<file path="src/rtl/simeck_pkg.sv">
// Shared constants, FSM encoding and LFSR helpers for the Simeck round-constant generator.
// Everything here is elaboration-time only; no state lives in the package.
package simeck_pkg;

  localparam int SIMECK32_LFSR_W = 5;
  localparam int SIMECK32_ROUNDS = 32;
  localparam int SIMECK32_WORD   = 16;

  localparam int SIMECK48_LFSR_W = 5;
  localparam int SIMECK48_ROUNDS = 36;
  localparam int SIMECK48_WORD   = 24;

  localparam int SIMECK64_LFSR_W = 6;
  localparam int SIMECK64_ROUNDS = 44;
  localparam int SIMECK64_WORD   = 32;

  localparam int LFSR_MAX_W = 6;

  typedef logic [LFSR_MAX_W-1:0] lfsr_t;

  typedef enum logic [1:0] {
    ST_IDLE = 2'd0,
    ST_RUN  = 2'd1,
    ST_DONE = 2'd2
  } state_e;

  // One forward step; bit k holds s_{i+k}, so bit 0 is the current z.
  function automatic lfsr_t lfsr_fwd(input lfsr_t state, input int w);
    lfsr_t nxt;
    nxt = '0;
    if (w == 6) begin
      nxt = {state[1] ^ state[0], state[5:1]};
    end else begin
      nxt = {1'b0, state[2] ^ state[0], state[4:1]};
    end
    return nxt;
  endfunction

  // State holding z_{rounds-1} in bit 0: the entry point of a reverse run.
  function automatic lfsr_t rev_start(input int w, input int rounds);
    lfsr_t s;
    s = (w == 6) ? 6'h3F : 6'h1F;
    for (int i = 0; i < rounds - 1; i++) begin
      s = lfsr_fwd(s, w);
    end
    return s;
  endfunction

endpackage

</file>
<file path="src/rtl/simeck_const_gen_if.sv">
// Consumer-facing bundle of the round-constant generator: control in, framed constant out.
// slave = generator side, master = key-schedule side.
interface simeck_const_gen_if #(
  parameter int WORD   = 16,
  parameter int ROUNDS = 32
);

  logic                        start;
  logic                        dir;
  logic                        step;
  logic                        valid;
  logic                        z;
  logic [WORD-1:0]             rc;
  logic [$clog2(ROUNDS)-1:0]   round;
  logic                        done;

  modport master (
    output start, dir, step,
    input  valid, z, rc, round, done
  );

  modport slave (
    input  start, dir, step,
    output valid, z, rc, round, done
  );

endinterface

</file>
<file path="src/rtl/simeck_lfsr_core.sv">
// Simeck z-sequence LFSR with forward/reverse initial loads and forward/reverse steps.
// Controls take effect on the next rising edge; load wins over step, nothing held means hold.
module simeck_lfsr_core
  import simeck_pkg::*;
#(
  parameter int LFSR_W = 5,
  parameter int ROUNDS = 32
) (
  input  logic clk,
  input  logic reset,
  input  logic load_fwd_i,
  input  logic load_rev_i,
  input  logic step_fwd_i,
  input  logic step_rev_i,
  output logic z_o
);

  localparam lfsr_t FWD_INIT = lfsr_t'((1 << LFSR_W) - 1);
  localparam lfsr_t REV_INIT = rev_start(LFSR_W, ROUNDS);

  logic [LFSR_W-1:0] state_q;
  logic [LFSR_W-1:0] state_d;
  logic [LFSR_W-1:0] fwd_nxt;
  logic [LFSR_W-1:0] rev_nxt;

  // Reverse taps recover s_{i-1} from the forward recurrence solved for its oldest term.
  if (LFSR_W == 6) begin : g_w6
    assign fwd_nxt = {state_q[1] ^ state_q[0], state_q[5:1]};
    assign rev_nxt = {state_q[4:0], state_q[5] ^ state_q[0]};
  end else begin : g_w5
    assign fwd_nxt = {state_q[2] ^ state_q[0], state_q[4:1]};
    assign rev_nxt = {state_q[3:0], state_q[4] ^ state_q[1]};
  end

  always_comb begin
    state_d = state_q;
    if (load_fwd_i) begin
      state_d = FWD_INIT[LFSR_W-1:0];
    end else if (load_rev_i) begin
      state_d = REV_INIT[LFSR_W-1:0];
    end else if (step_fwd_i) begin
      state_d = fwd_nxt;
    end else if (step_rev_i) begin
      state_d = rev_nxt;
    end
  end

  always_ff @(posedge clk) begin
    if (reset) begin
      state_q <= FWD_INIT[LFSR_W-1:0];
    end else begin
      state_q <= state_d;
    end
  end

  assign z_o = state_q[0];

endmodule

</file>
<file path="src/rtl/simeck_const_gen.sv">
// Simeck round-constant generator: first constant one cycle after start, one per accepted step.
// step low holds the current constant indefinitely; start restarts and drops a same-cycle step.
module simeck_const_gen
  import simeck_pkg::*;
#(
  parameter int LFSR_W = 5,
  parameter int ROUNDS = 32,
  parameter int WORD   = 16
) (
  input  logic              clk,
  input  logic              reset,
  simeck_const_gen_if.slave bus
);

  localparam int             RW   = $clog2(ROUNDS);
  localparam logic [RW-1:0]  LAST = RW'(ROUNDS - 1);

  state_e          state_q, state_d;
  logic            dir_q, dir_d;
  logic [RW-1:0]   round_q, round_d;
  logic            load_fwd, load_rev;
  logic            step_fwd, step_rev;
  logic            last_round;
  logic            z_raw;
  logic            run;

  simeck_lfsr_core #(
    .LFSR_W (LFSR_W),
    .ROUNDS (ROUNDS)
  ) u_lfsr (
    .clk        (clk),
    .reset      (reset),
    .load_fwd_i (load_fwd),
    .load_rev_i (load_rev),
    .step_fwd_i (step_fwd),
    .step_rev_i (step_rev),
    .z_o        (z_raw)
  );

  assign last_round = dir_q ? (round_q == '0) : (round_q == LAST);

  always_comb begin
    state_d  = state_q;
    dir_d    = dir_q;
    round_d  = round_q;
    load_fwd = 1'b0;
    load_rev = 1'b0;
    step_fwd = 1'b0;
    step_rev = 1'b0;

    if (bus.start) begin
      state_d  = ST_RUN;
      dir_d    = bus.dir;
      round_d  = bus.dir ? LAST : '0;
      load_fwd = ~bus.dir;
      load_rev = bus.dir;
    end else begin
      case (state_q)
        ST_RUN: begin
          if (bus.step) begin
            if (last_round) begin
              state_d = ST_DONE;
              round_d = '0;
            end else begin
              round_d  = dir_q ? round_q - 1'b1 : round_q + 1'b1;
              step_fwd = ~dir_q;
              step_rev = dir_q;
            end
          end
        end
        ST_DONE: state_d = ST_IDLE;
        default: state_d = ST_IDLE;
      endcase
    end
  end

  always_ff @(posedge clk) begin
    if (reset) begin
      state_q <= ST_IDLE;
      dir_q   <= 1'b0;
      round_q <= '0;
    end else begin
      state_q <= state_d;
      dir_q   <= dir_d;
      round_q <= round_d;
    end
  end

  assign run       = (state_q == ST_RUN);
  assign bus.valid = run;
  assign bus.z     = run & z_raw;
  assign bus.rc    = run ? {{(WORD-2){1'b1}}, 1'b0, z_raw} : '0;
  assign bus.round = round_q;
  assign bus.done  = (state_q == ST_DONE);

endmodule

</file>
<file path="src/flat_wrapper.sv">
// flat-port wrapper written by rule: the top's interface ports become plain ports
module simeck_const_gen_flat import simeck_pkg::*;
#(
  parameter int LFSR_W = 5,
  parameter int ROUNDS = 32,
  parameter int WORD   = 16
)
  (clk, reset, bus_start, bus_dir, bus_step, bus_valid, bus_z, bus_rc, bus_round, bus_done);
  simeck_const_gen_if #(.WORD(WORD), .ROUNDS(ROUNDS)) bus_i ();
  input  logic clk;
  input  logic reset;
  input wire logic [$bits(bus_i.start)-1:0] bus_start;
  input wire logic [$bits(bus_i.dir)-1:0] bus_dir;
  input wire logic [$bits(bus_i.step)-1:0] bus_step;
  output wire logic [$bits(bus_i.valid)-1:0] bus_valid;
  output wire logic [$bits(bus_i.z)-1:0] bus_z;
  output wire logic [$bits(bus_i.rc)-1:0] bus_rc;
  output wire logic [$bits(bus_i.round)-1:0] bus_round;
  output wire logic [$bits(bus_i.done)-1:0] bus_done;
  assign bus_i.start = bus_start;
  assign bus_i.dir = bus_dir;
  assign bus_i.step = bus_step;
  assign bus_valid = bus_i.valid;
  assign bus_z = bus_i.z;
  assign bus_rc = bus_i.rc;
  assign bus_round = bus_i.round;
  assign bus_done = bus_i.done;
  simeck_const_gen #(.LFSR_W(LFSR_W), .ROUNDS(ROUNDS), .WORD(WORD)) u_core (.clk(clk), .reset(reset), .bus(bus_i));
endmodule
</file>
<file path="config.mk">
export PLATFORM = asap7
export DESIGN_NAME = simeck_const_gen_flat
export DESIGN_NICKNAME = d
export VERILOG_FILES = /design/src/rtl/simeck_pkg.sv /design/src/rtl/simeck_const_gen_if.sv /design/src/rtl/simeck_lfsr_core.sv /design/src/rtl/simeck_const_gen.sv /design/src/flat_wrapper.sv
export SDC_FILE = /design/constraint.sdc
export NUM_CORES = 1
export LEC_CHECK = 0
export ABC_AREA = 1
export BUFFER_PORTS_ARGS = -buffer_cell BUFx2_ASAP7_75t_R
export CAP_MARGIN = 0
export CORE_UTILIZATION = 55
export CORNER = TC
export CTS_CLUSTER_SIZE = 10
export DETAILED_ROUTE_END_ITERATION = 12
export PLACE_DENSITY_LB_ADDON = 0.12
export RECOVER_POWER = 50
export SETUP_SLACK_MARGIN = 50.0
export SLEW_MARGIN = 15
export SYNTH_ARGS = -nofsm -noshare
export SYNTH_HDL_FRONTEND = slang
export SYNTH_SLANG_ARGS = --single-unit
</file>
<file path="constraint.sdc">
# times in ps, capacitances in fF
create_clock -name clk -period 858 [get_ports clk]
set_clock_uncertainty 20 [all_clocks]
set_input_delay 85.8 -clock clk [delete_from_list [all_inputs] [get_ports clk]]
set_output_delay 85.8 -clock clk [all_outputs]
set_load 2 [all_outputs]
</file>
==> run summary, run 1 <==
Worst path required time: 867 ps
Worst-path clk slew: 28 ps
1st-iter DRT viols: 12
Seq/Total Area, Yosys: 24.9%
Die H: 7.26 um
Pins Over Slew Limit: 0
M3 routed WL: 104 um
IO Port Bufs: 27
Chip width: 7.26 um
GRT overflow: 0
Peak Freq: 2820 MHz
Hold wc startpoint: reset
Post-layout minimum cycle time: 355 ps
Via count: 991
CP Max Fanout: 13
Layout Nets: 152
Via/cell ratio: 5.45
Worst-Margin Slew: 128 ps
RSZ-0062 raised after global routing: no
Sw Ratio: 33.5%
CTS max path bufs: 2
P_sw: 0.0169 mW
Final setup viols: 0
Comb pwr share: 29.5%
Share of layout cells above drive strength 1: 38.2%
Post-cts resize count: 0
Yosys reg bits: 13
P per Cell Area: 2910 mW/mm2
Layout area overhead: 13.9%
Htree depth: 1
CTS Root Cell: BUFx2
Max-cap violations: 0
Core area: 26.6 um2
Hold Buf Count CTS: 0
Inst Count DP: 178
Internal cell power: 0.0335 mW
Final ANT Viol Nets: 0
Pin count of the biggest net entering global routing: 18
Setup Buffers After CTS: 0
Max-slew headroom: 60.1%
# diodes: 0
Routed wire length: 244 um
Synth area leader: DFFHQNx1
Clk pwr share: 29.9%
Maximum VDD drop: 1.74 mV
Critical Setup Path Class: flop to flop
Latest clock arrival within the worst-skew pair: 43 ps
Gpl congestion: 0.480
Part of the power in registers: 40.6%
Sink Count: 13
FILL cells: 158
Mapped cell area: 15.2 um2
DP HPWL: 198 um
Setup TNS: 0 ps
# DRC: 0
Num CTS Buffers: 3
Drt pass-1 iters: 2
Routed wire per std cell: 1.34 um
Syn avg cell area: 0.116 um2
Syn nets: 138
Final std cells w/o fill: 182
GRT Total Usage: 5.92%
Vias in the first global route: 924
CP Capture Type: flop
CTS tree: built
Die area: 52.7 um2
Crit start category: flop
Ys Warns: 1
Final Hold Vio Count: 0
Outcome: completed
Min-delay worst type: input port to flop
Pleak: 13.6 nW
Mapped Cells: 131
Worst path arrival time: 364 ps
Effective utilization at floorplan: 57.2%
Row count: 19
Critical path launch point: u_core.dir_q
M2 WL: 107 um
Leading post-synthesis cells by cell area: DFFHQNx1 (25%), AOI21x1 (9.2%), NOR2x1 (9.2%)
RR Startpoint: u_core.dir_q
Final core occ: 65.1%
Yosys cell types: 22
First-pass GRT wire length: 399 um
Final period utilization: 41.3%
# IOs: 29
Post-synth top area share: 24.9%
DR WL M4: 23 um
==> routing by layer <==
| layer | vias up | share of wire (%) | track usage, % |
|---|---|---|---|
| M1 | 404 | - | - |
| M2 | 535 | 44 | 14.1 |
| M3 | 42 | 43 | 10.7 |
| M4 | 10 | 9.4 | 2.36 |
| M5 | 0 | 3.3 | 1.91 |
| M6 | 0 | 0 | 0 |
| M7 | - | 0 | 0 |
==> synthesized netlist by cell type <==
| cell type | n |
|---|---|
| OAI22x1 | 1 |
| BUFx2 | 18 |
| INVx2 | 3 |
| NOR2x1 | 16 |
| INVx1 | 18 |
| NAND2x2 | 9 |
| OA21x2 | 5 |
| AND2x2 | 1 |
| NOR3x1 | 1 |
| TIELOx1 | 1 |
| AOI21x1 | 12 |
| AO21x1 | 5 |
| NAND2x1 | 14 |
| FAx1 | 2 |
| XOR2x2 | 4 |
| NAND3x2 | 1 |
| NOR3x2 | 1 |
| NAND3x1 | 2 |
| OA22x2 | 1 |
| DFFHQNx1 | 13 |
| NOR2x2 | 1 |
| AND3x1 | 2 |
==> kinds of logic after synthesis <==
family / synth area share [%]
and+or+nand+nor: 35.6
buffers and inverters: 15.0
AOI/OAI and AO/OA: 17.4
DFF: 24.9
xor gates and xnor gates: 4.22
adders and majority gates: 2.68
other: 0.288
==> power groups by stage <==
stage / registers, mW / clock network [mW] / logic (mW)
2_1_floorplan: 0.0208 / 0 / 0.0133
3_3_place_gp: 0.0212 / 0 / 0.0149
3_5_place_dp: 0.0213 / 0 / 0.0150
4_1_cts: 0.0205 / 0.0149 / 0.0150
5_1_grt: 0.0206 / 0.0154 / 0.0156
6_report: 0.0205 / 0.0150 / 0.0149
==> stage by stage <==
step                      hold WS [ps]  power, mW  instance area [um2]  setup WS (ps)
after CTS                         45.8     0.0505                 17.4            499
after detailed placement          54.6     0.0363                 17.0            500
after global placement            53.7     0.0361                 17.0            509
after floorplan                   50.7     0.0341                 15.2            558
final                             45.3     0.0504                 17.3            503
after global routing              46.4     0.0515                 17.3            494
==> worst max-delay path, stage by stage, from the launching register on <==
cell and delay (ps):
DFFHQNx1 105, FAx1 67, INVx1 25, FAx1 29, XOR2x2 34, XOR2x2 34, NAND3x1 12, AOI21x1 14
==> worst paths after layout <==
check                                           endpoint  slack (ps)  cells past startpoint
worst max-delay path                 u_core.bus.round[3]         503                      7
worst min-delay path                 u_core.bus.round[2]          45                      2
worst max register to register       u_core.bus.round[3]         503                      7
worst min register to register  u_core.u_lfsr.state_q[3]          54                      3
==> final cells by class <==
| type | instances | area (um2) | area share (%) |
|---|---|---|---|
| Tap cell | 38 | 1.11 | 6.40 |
| Sequential cell | 13 | 3.79 | 21.9 |
| Timing Repair Buffer | 27 | 1.97 | 11.4 |
| Multi-Input combinational cell | 78 | 9.04 | 52.2 |
| Inverter | 21 | 0.948 | 5.47 |
| Clock buffer | 4 | 0.423 | 2.44 |
| Tie cell | 1 | 0.0437 | 0.253 |
==> cell usage in the layout (no fill, tap or decap), drive strengths merged <==
cell type and n:
AND2 1, AND3 2, AO21 5, AOI21 12, BUF 31, DFFHQN 13, FA 2, INV 21
NAND2 23, NAND3 3, NOR2 17, NOR3 2, OA21 5, OA22 1, OAI22 1, TIELO 1
XOR2 4
==> flip-flops by register name (all words and copies together) (netlist names) <==
name,cells
u_core.state_q,2
u_core.bus.round,5
u_core.u_lfsr.state_q,5
u_core.dir_q,1
Power figures use the tool's default switching activity.
==> run 2, diff against run 1 <==
CORE_UTILIZATION = 48   (was 55)
clock period = 325 ps   (was 858 ps; I/O delays follow)
==> run summary, run 2 (synthesis gave the netlist of run 1 again) <==
Outcome: completed
CP Max Fanout: 9
Num CTS Buffers: 3
Final std cells w/o fill: 190
Worst path arrival time: 296 ps
CP cell instances: BUFx2 > NAND2x1 > NOR2x1 > NAND2x1 > NAND2x1 > NOR3x2 > NAND2x1 > NAND2x2
Max-cap violations: 0
Pin count of the biggest net entering global routing: 18
Layout area overhead: 16.3%
Worst path required time: 336 ps
Via count: 1025
Die H: 7.63 um
Effective utilization at floorplan: 50.6%
Peak Freq: 3510 MHz
Final core occ: 58.9%
Pleak: 14.0 nW
Most used cell, CP: NAND2x1
Cells on Worst Hold Path: 3
Sink Count: 13
Worst-Margin Slew: 105 ps
Global Route M2 Usage: 12.6%
CTS tree: built
Part of the power in registers: 42.7%
M4 GRT Util: 2.54%
Area post-placement: 17.2 um2
Setup TNS: 0 ps
Routed wire length: 243 um
Drt pass-1 iters: 2
GRT overflow: 0
Worst path slowest cell: DFFHQNx2
Design Area, Final: 17.7 um2
CP max stage delay: 70 ps
Final setup viols: 0
DP HPWL: 193 um
# DRC: 0
Most Used Layer, Global Route: M2
RR Startpoint: u_core.bus.round[1]
Internal cell power: 0.0797 mW
Sw Ratio: 35.4%
WHS Endpoint: u_core.bus.round[0]
Critical Setup Path Class: flop to flop
Latest clock arrival within the worst-skew pair: 42 ps
Pins Over Slew Limit: 0
Final period utilization: 87.8%
Share of layout cells above drive strength 1: 42.0%
Commonest cells after routing, fill and taps aside: BUFx2 (36), INVx1 (18), NOR2x1 (17)
Final Hold Vio Count: 0
Maximum VDD drop: 3.18 mV
Min-delay worst type: input port to flop
Crit start category: flop
FF-to-FF path depth: 8
# diodes: 0
Hold wc startpoint: reset
Post-layout minimum cycle time: 285 ps
Commonest non-fill, non-tap cell in the layout: BUFx2
CTS max path bufs: 2
Chip width: 7.63 um
Final ANT Viol Nets: 0
P per Cell Area: 6980 mW/mm2
First-pass GRT wire length: 410 um
CTS Root Cell: BUFx2
Inst Count DP: 182
RR Endpoint: u_core.u_lfsr.state_q[0]
GRT Total Usage: 5.39%
Layout Nets: 158
# IOs: 29
Worst-path clk slew: 26 ps
Vias in the first global route: 945
IO Port Bufs: 27
Via/cell ratio: 5.39
1st-iter DRT viols: 18
Gpl congestion: 0.469
Clk pwr share: 23.4%
Flop2flop setup slack: 40 ps
Row count: 20
CP Capture Type: flop
GR Layer Usage M3: 9.55%
Core area: 30.0 um2
RSZ-0062 raised after global routing: yes
Comb pwr share: 33.8%
P_sw: 0.0437 mW
Die area: 58.2 um2
Routed wire per std cell: 1.28 um
Htree depth: 1
Max-slew headroom: 67.1%
## run 2: worst max-delay path: cells and delay by family (launching register included)
kind,cells,cell delay [ps]
buf+inv,1,32
simple gates,7,149
flops,1,70
## run 2: per-stage QoR
step / total power, mW / worst slack (ps) / hold WS [ps]
3_3_place_gp: 0.0960 / 39.0 / 37.9
6_report: 0.123 / 39.8 / 6.68
5_1_grt: 0.128 / 29.6 / 6.22
4_1_cts: 0.125 / 50.6 / 6.91
2_1_floorplan: 0.0902 / 27.2 / 27.4
3_5_place_dp: 0.0961 / 35.5 / 37.6
## run 2: area by class of cell
cell class,count,area [um2]
flip-flops and latches,13,3.82
tie cells,1,0.0437
repair buffers,33,2.42
fillers,167,12.3
clock buffers,4,0.292
well taps,40,1.17
multi-input cells,78,8.98
inverters,21,0.962
## run 2: worst max path at each step
stage	start	to	slack (ps)	cells past startpoint
after floorplan	u_core.bus.round[1]	u_core.bus.round[3]	27	7
after global placement	u_core.bus.round[1]	u_core.bus.round[3]	39	7
after detailed placement	u_core.bus.round[1]	u_core.bus.round[3]	36	7
after CTS	u_core.bus.round[2]	u_core.u_lfsr.state_q[0]	51	6
after global routing	u_core.state_q[1]	u_core.u_lfsr.state_q[3]	30	7
final	u_core.bus.round[1]	u_core.u_lfsr.state_q[0]	40	8
## run 2: repair_timing
item / 4_1_cts / 5_1_grt
endpoints found under the hold margin: 7 / 0
setup buffers: 2 / 0
cloned: 0 / 0
endpoints found under the setup margin: 1 / 10
hold buffers: 2 / 0
gates resized for setup: 1 / 1
## run 2: metal layers
layer	wire, um	vias to the layer above
M7	0	-
M4	29	11
M2	100	544
M5	7	0
M3	106	54
M1	-	416
M6	0	0
## run 2: power by group through the flow
stage | logic, mW | registers, mW | clock network, mW
after floorplan | 0.0350 | 0.0551 | 0
after global placement | 0.0408 | 0.0552 | 0
after detailed placement | 0.0408 | 0.0553 | 0
after CTS | 0.0429 | 0.0529 | 0.0291
after global routing | 0.0438 | 0.0530 | 0.0309
final | 0.0417 | 0.0527 | 0.0289
==> run 3, diff against run 2 <==
CORE_UTILIZATION = 54   (was 48)
REMOVE_ABC_BUFFERS = 1   (was not set)
clock period = 320 ps   (was 325 ps; I/O delays follow)
==> run summary, run 3 (synthesis gave the netlist of run 1 again) <==
Outcome: completed
# DRC: 0
RSZ-0062 raised after global routing: yes
CTS max path bufs: 2
Final core occ: 67.9%
CTS Root Cell: BUFx2
CP Capture Type: flop
1st-iter DRT viols: 16
WHS Endpoint: u_core.bus.round[4]
Final period utilization: 87.7%
Hold wc startpoint: reset
M4 GRT Util: 3.17%
First-pass GRT wire length: 396 um
Commonest non-fill, non-tap cell in the layout: BUFx2
Gpl congestion: 0.484
Worst-path clk slew: 25 ps
RR Endpoint: u_core.bus.round[2]
Routed wire length: 246 um
DP HPWL: 195 um
Share of layout cells above drive strength 1: 42.3%
Most Used Layer, Global Route: M2
GRT overflow: 0
Pin count of the biggest net entering global routing: 18
Global Route M2 Usage: 12.3%
Chip width: 7.31 um
CP max stage delay: 65 ps
Core area: 26.9 um2
Total power: 0.127 mW
CTS tree: built
Pleak: 14.9 nW
IO Port Bufs: 27
Vias in the first global route: 957
Cells on Worst Hold Path: 3
Critical Setup Path Class: flop to flop
Layout area overhead: 20.0%
Die H: 7.31 um
Latest clock arrival within the worst-skew pair: 42 ps
CP cell instances: INVx2 > NOR2x1 > NAND2x2 > BUFx6f > NAND2x1 > OA21x2 > AOI21x1
Final ANT Viol Nets: 0
Pins Over Slew Limit: 0
Max-cap violations: 0
P per Cell Area: 6950 mW/mm2
Worst-Margin Slew: 107 ps
Row count: 19
Min-delay worst type: input port to flop
Crit start category: flop
CP Max Fanout: 17
Layout Nets: 164
FF-to-FF path depth: 7
Maximum VDD drop: 3.42 mV
Sink Count: 13
Max-slew headroom: 66.4%
RR Startpoint: u_core.state_q[1]
Via count: 974
Peak Freq: 3560 MHz
Drt pass-1 iters: 2
# diodes: 0
Worst path required time: 329 ps
Die area: 53.4 um2
Routed wire per std cell: 1.27 um
# IOs: 29
Effective utilization at floorplan: 56.6%
Via/cell ratio: 5.02
Commonest cells after routing, fill and taps aside: BUFx2 (36), INVx1 (18), NOR2x1 (17)
Num CTS Buffers: 3
Flop2flop setup slack: 39 ps
Post-layout minimum cycle time: 281 ps
GR Layer Usage M3: 11.6%
Htree depth: 1
Final Hold Vio Count: 0
Worst path arrival time: 290 ps
GRT Total Usage: 5.83%
Final setup viols: 0
Worst path slowest cell: DFFHQNx1
[run 3: cell count changes in the layout (fill, tap and decap cells not counted), sizes merged]
| cell | before | now |
|---|---|---|
| BUF | 37 | 42 |
| NOR3 | 2 | 3 |
[run 3: report_power, final]
part | switching (mW) | internal (mW) | total (mW)
Clock | 0.0160 | 0.0127 | 0.0288
Combinational | 0.0254 | 0.0194 | 0.0448
Sequential | 0.00306 | 0.0503 | 0.0534
Total | 0.0445 | 0.0824 | 0.127
[run 3: what timing repair did]
| item | CTS | global route |
|---|---|---|
| setup buffers | 1 | 4 |
| endpoints found under the hold margin | 7 | 1 |
| endpoints found under the setup margin | 6 | 9 |
| resized for setup | 1 | 0 |
| pin swaps | 1 | 3 |
| gates cloned | 0 | 1 |
| hold buffers | 1 | 1 |
[run 3: layout make-up]
class,count,area (um2)
Multi-Input combinational cell,79,9.14
Sequential cell,13,3.79
Fill cell,153,8.62
Inverter,21,0.962
Tie cell,1,0.0437
Clock buffer,4,0.292
Timing Repair Buffer,38,2.92
Tap cell,38,1.11
[run 3: critical path, delay by kind of cell, from the launching register on]
kind            cells  cell delay (ps)
compound gates      2               43
simple gates        3               99
flops               1               65
buf+inv             2               38
[run 3: through the flow]
step | setup slack, ps | area, um2 | hold slack, ps | setup TNS (ps) | instances
3_5_place_dp | 42.4 | 17.3 | 42.7 | 0 | 182
4_1_cts | 45.5 | 17.8 | 0.307 | 0 | 188
6_report | 39.3 | 18.3 | 8.91 | 0 | 194
5_1_grt | 27.1 | 18.3 | 9.27 | 0 | 194
3_3_place_gp | 45.2 | 17.3 | 42.6 | 0 | 182
2_1_floorplan | -21.0 | 13.9 | 6.71 | -21.0 | 113
[run 3: worst max path at each step]
stage,endpoint,slack [ps],cells after the start,start
final,u_core.bus.round[2],39,7,u_core.state_q[1]
after CTS,u_core.bus.round[3],46,7,u_core.dir_q
after global routing,u_core.bus.round[2],27,7,u_core.state_q[1]
after global placement,u_core.u_lfsr.state_q[0],45,6,u_core.bus.round[2]
after detailed placement,u_core.u_lfsr.state_q[0],42,6,u_core.bus.round[2]
after floorplan,u_core.bus.round[3],-21,7,u_core.dir_q
[run 3: per-layer routing]
metal / wire length (um) / up-vias
M6: 0 / 0
M5: 4 / 0
M1: - / 430
M2: 96 / 486
M7: 0 / -
M4: 38 / 7
M3: 106 / 51
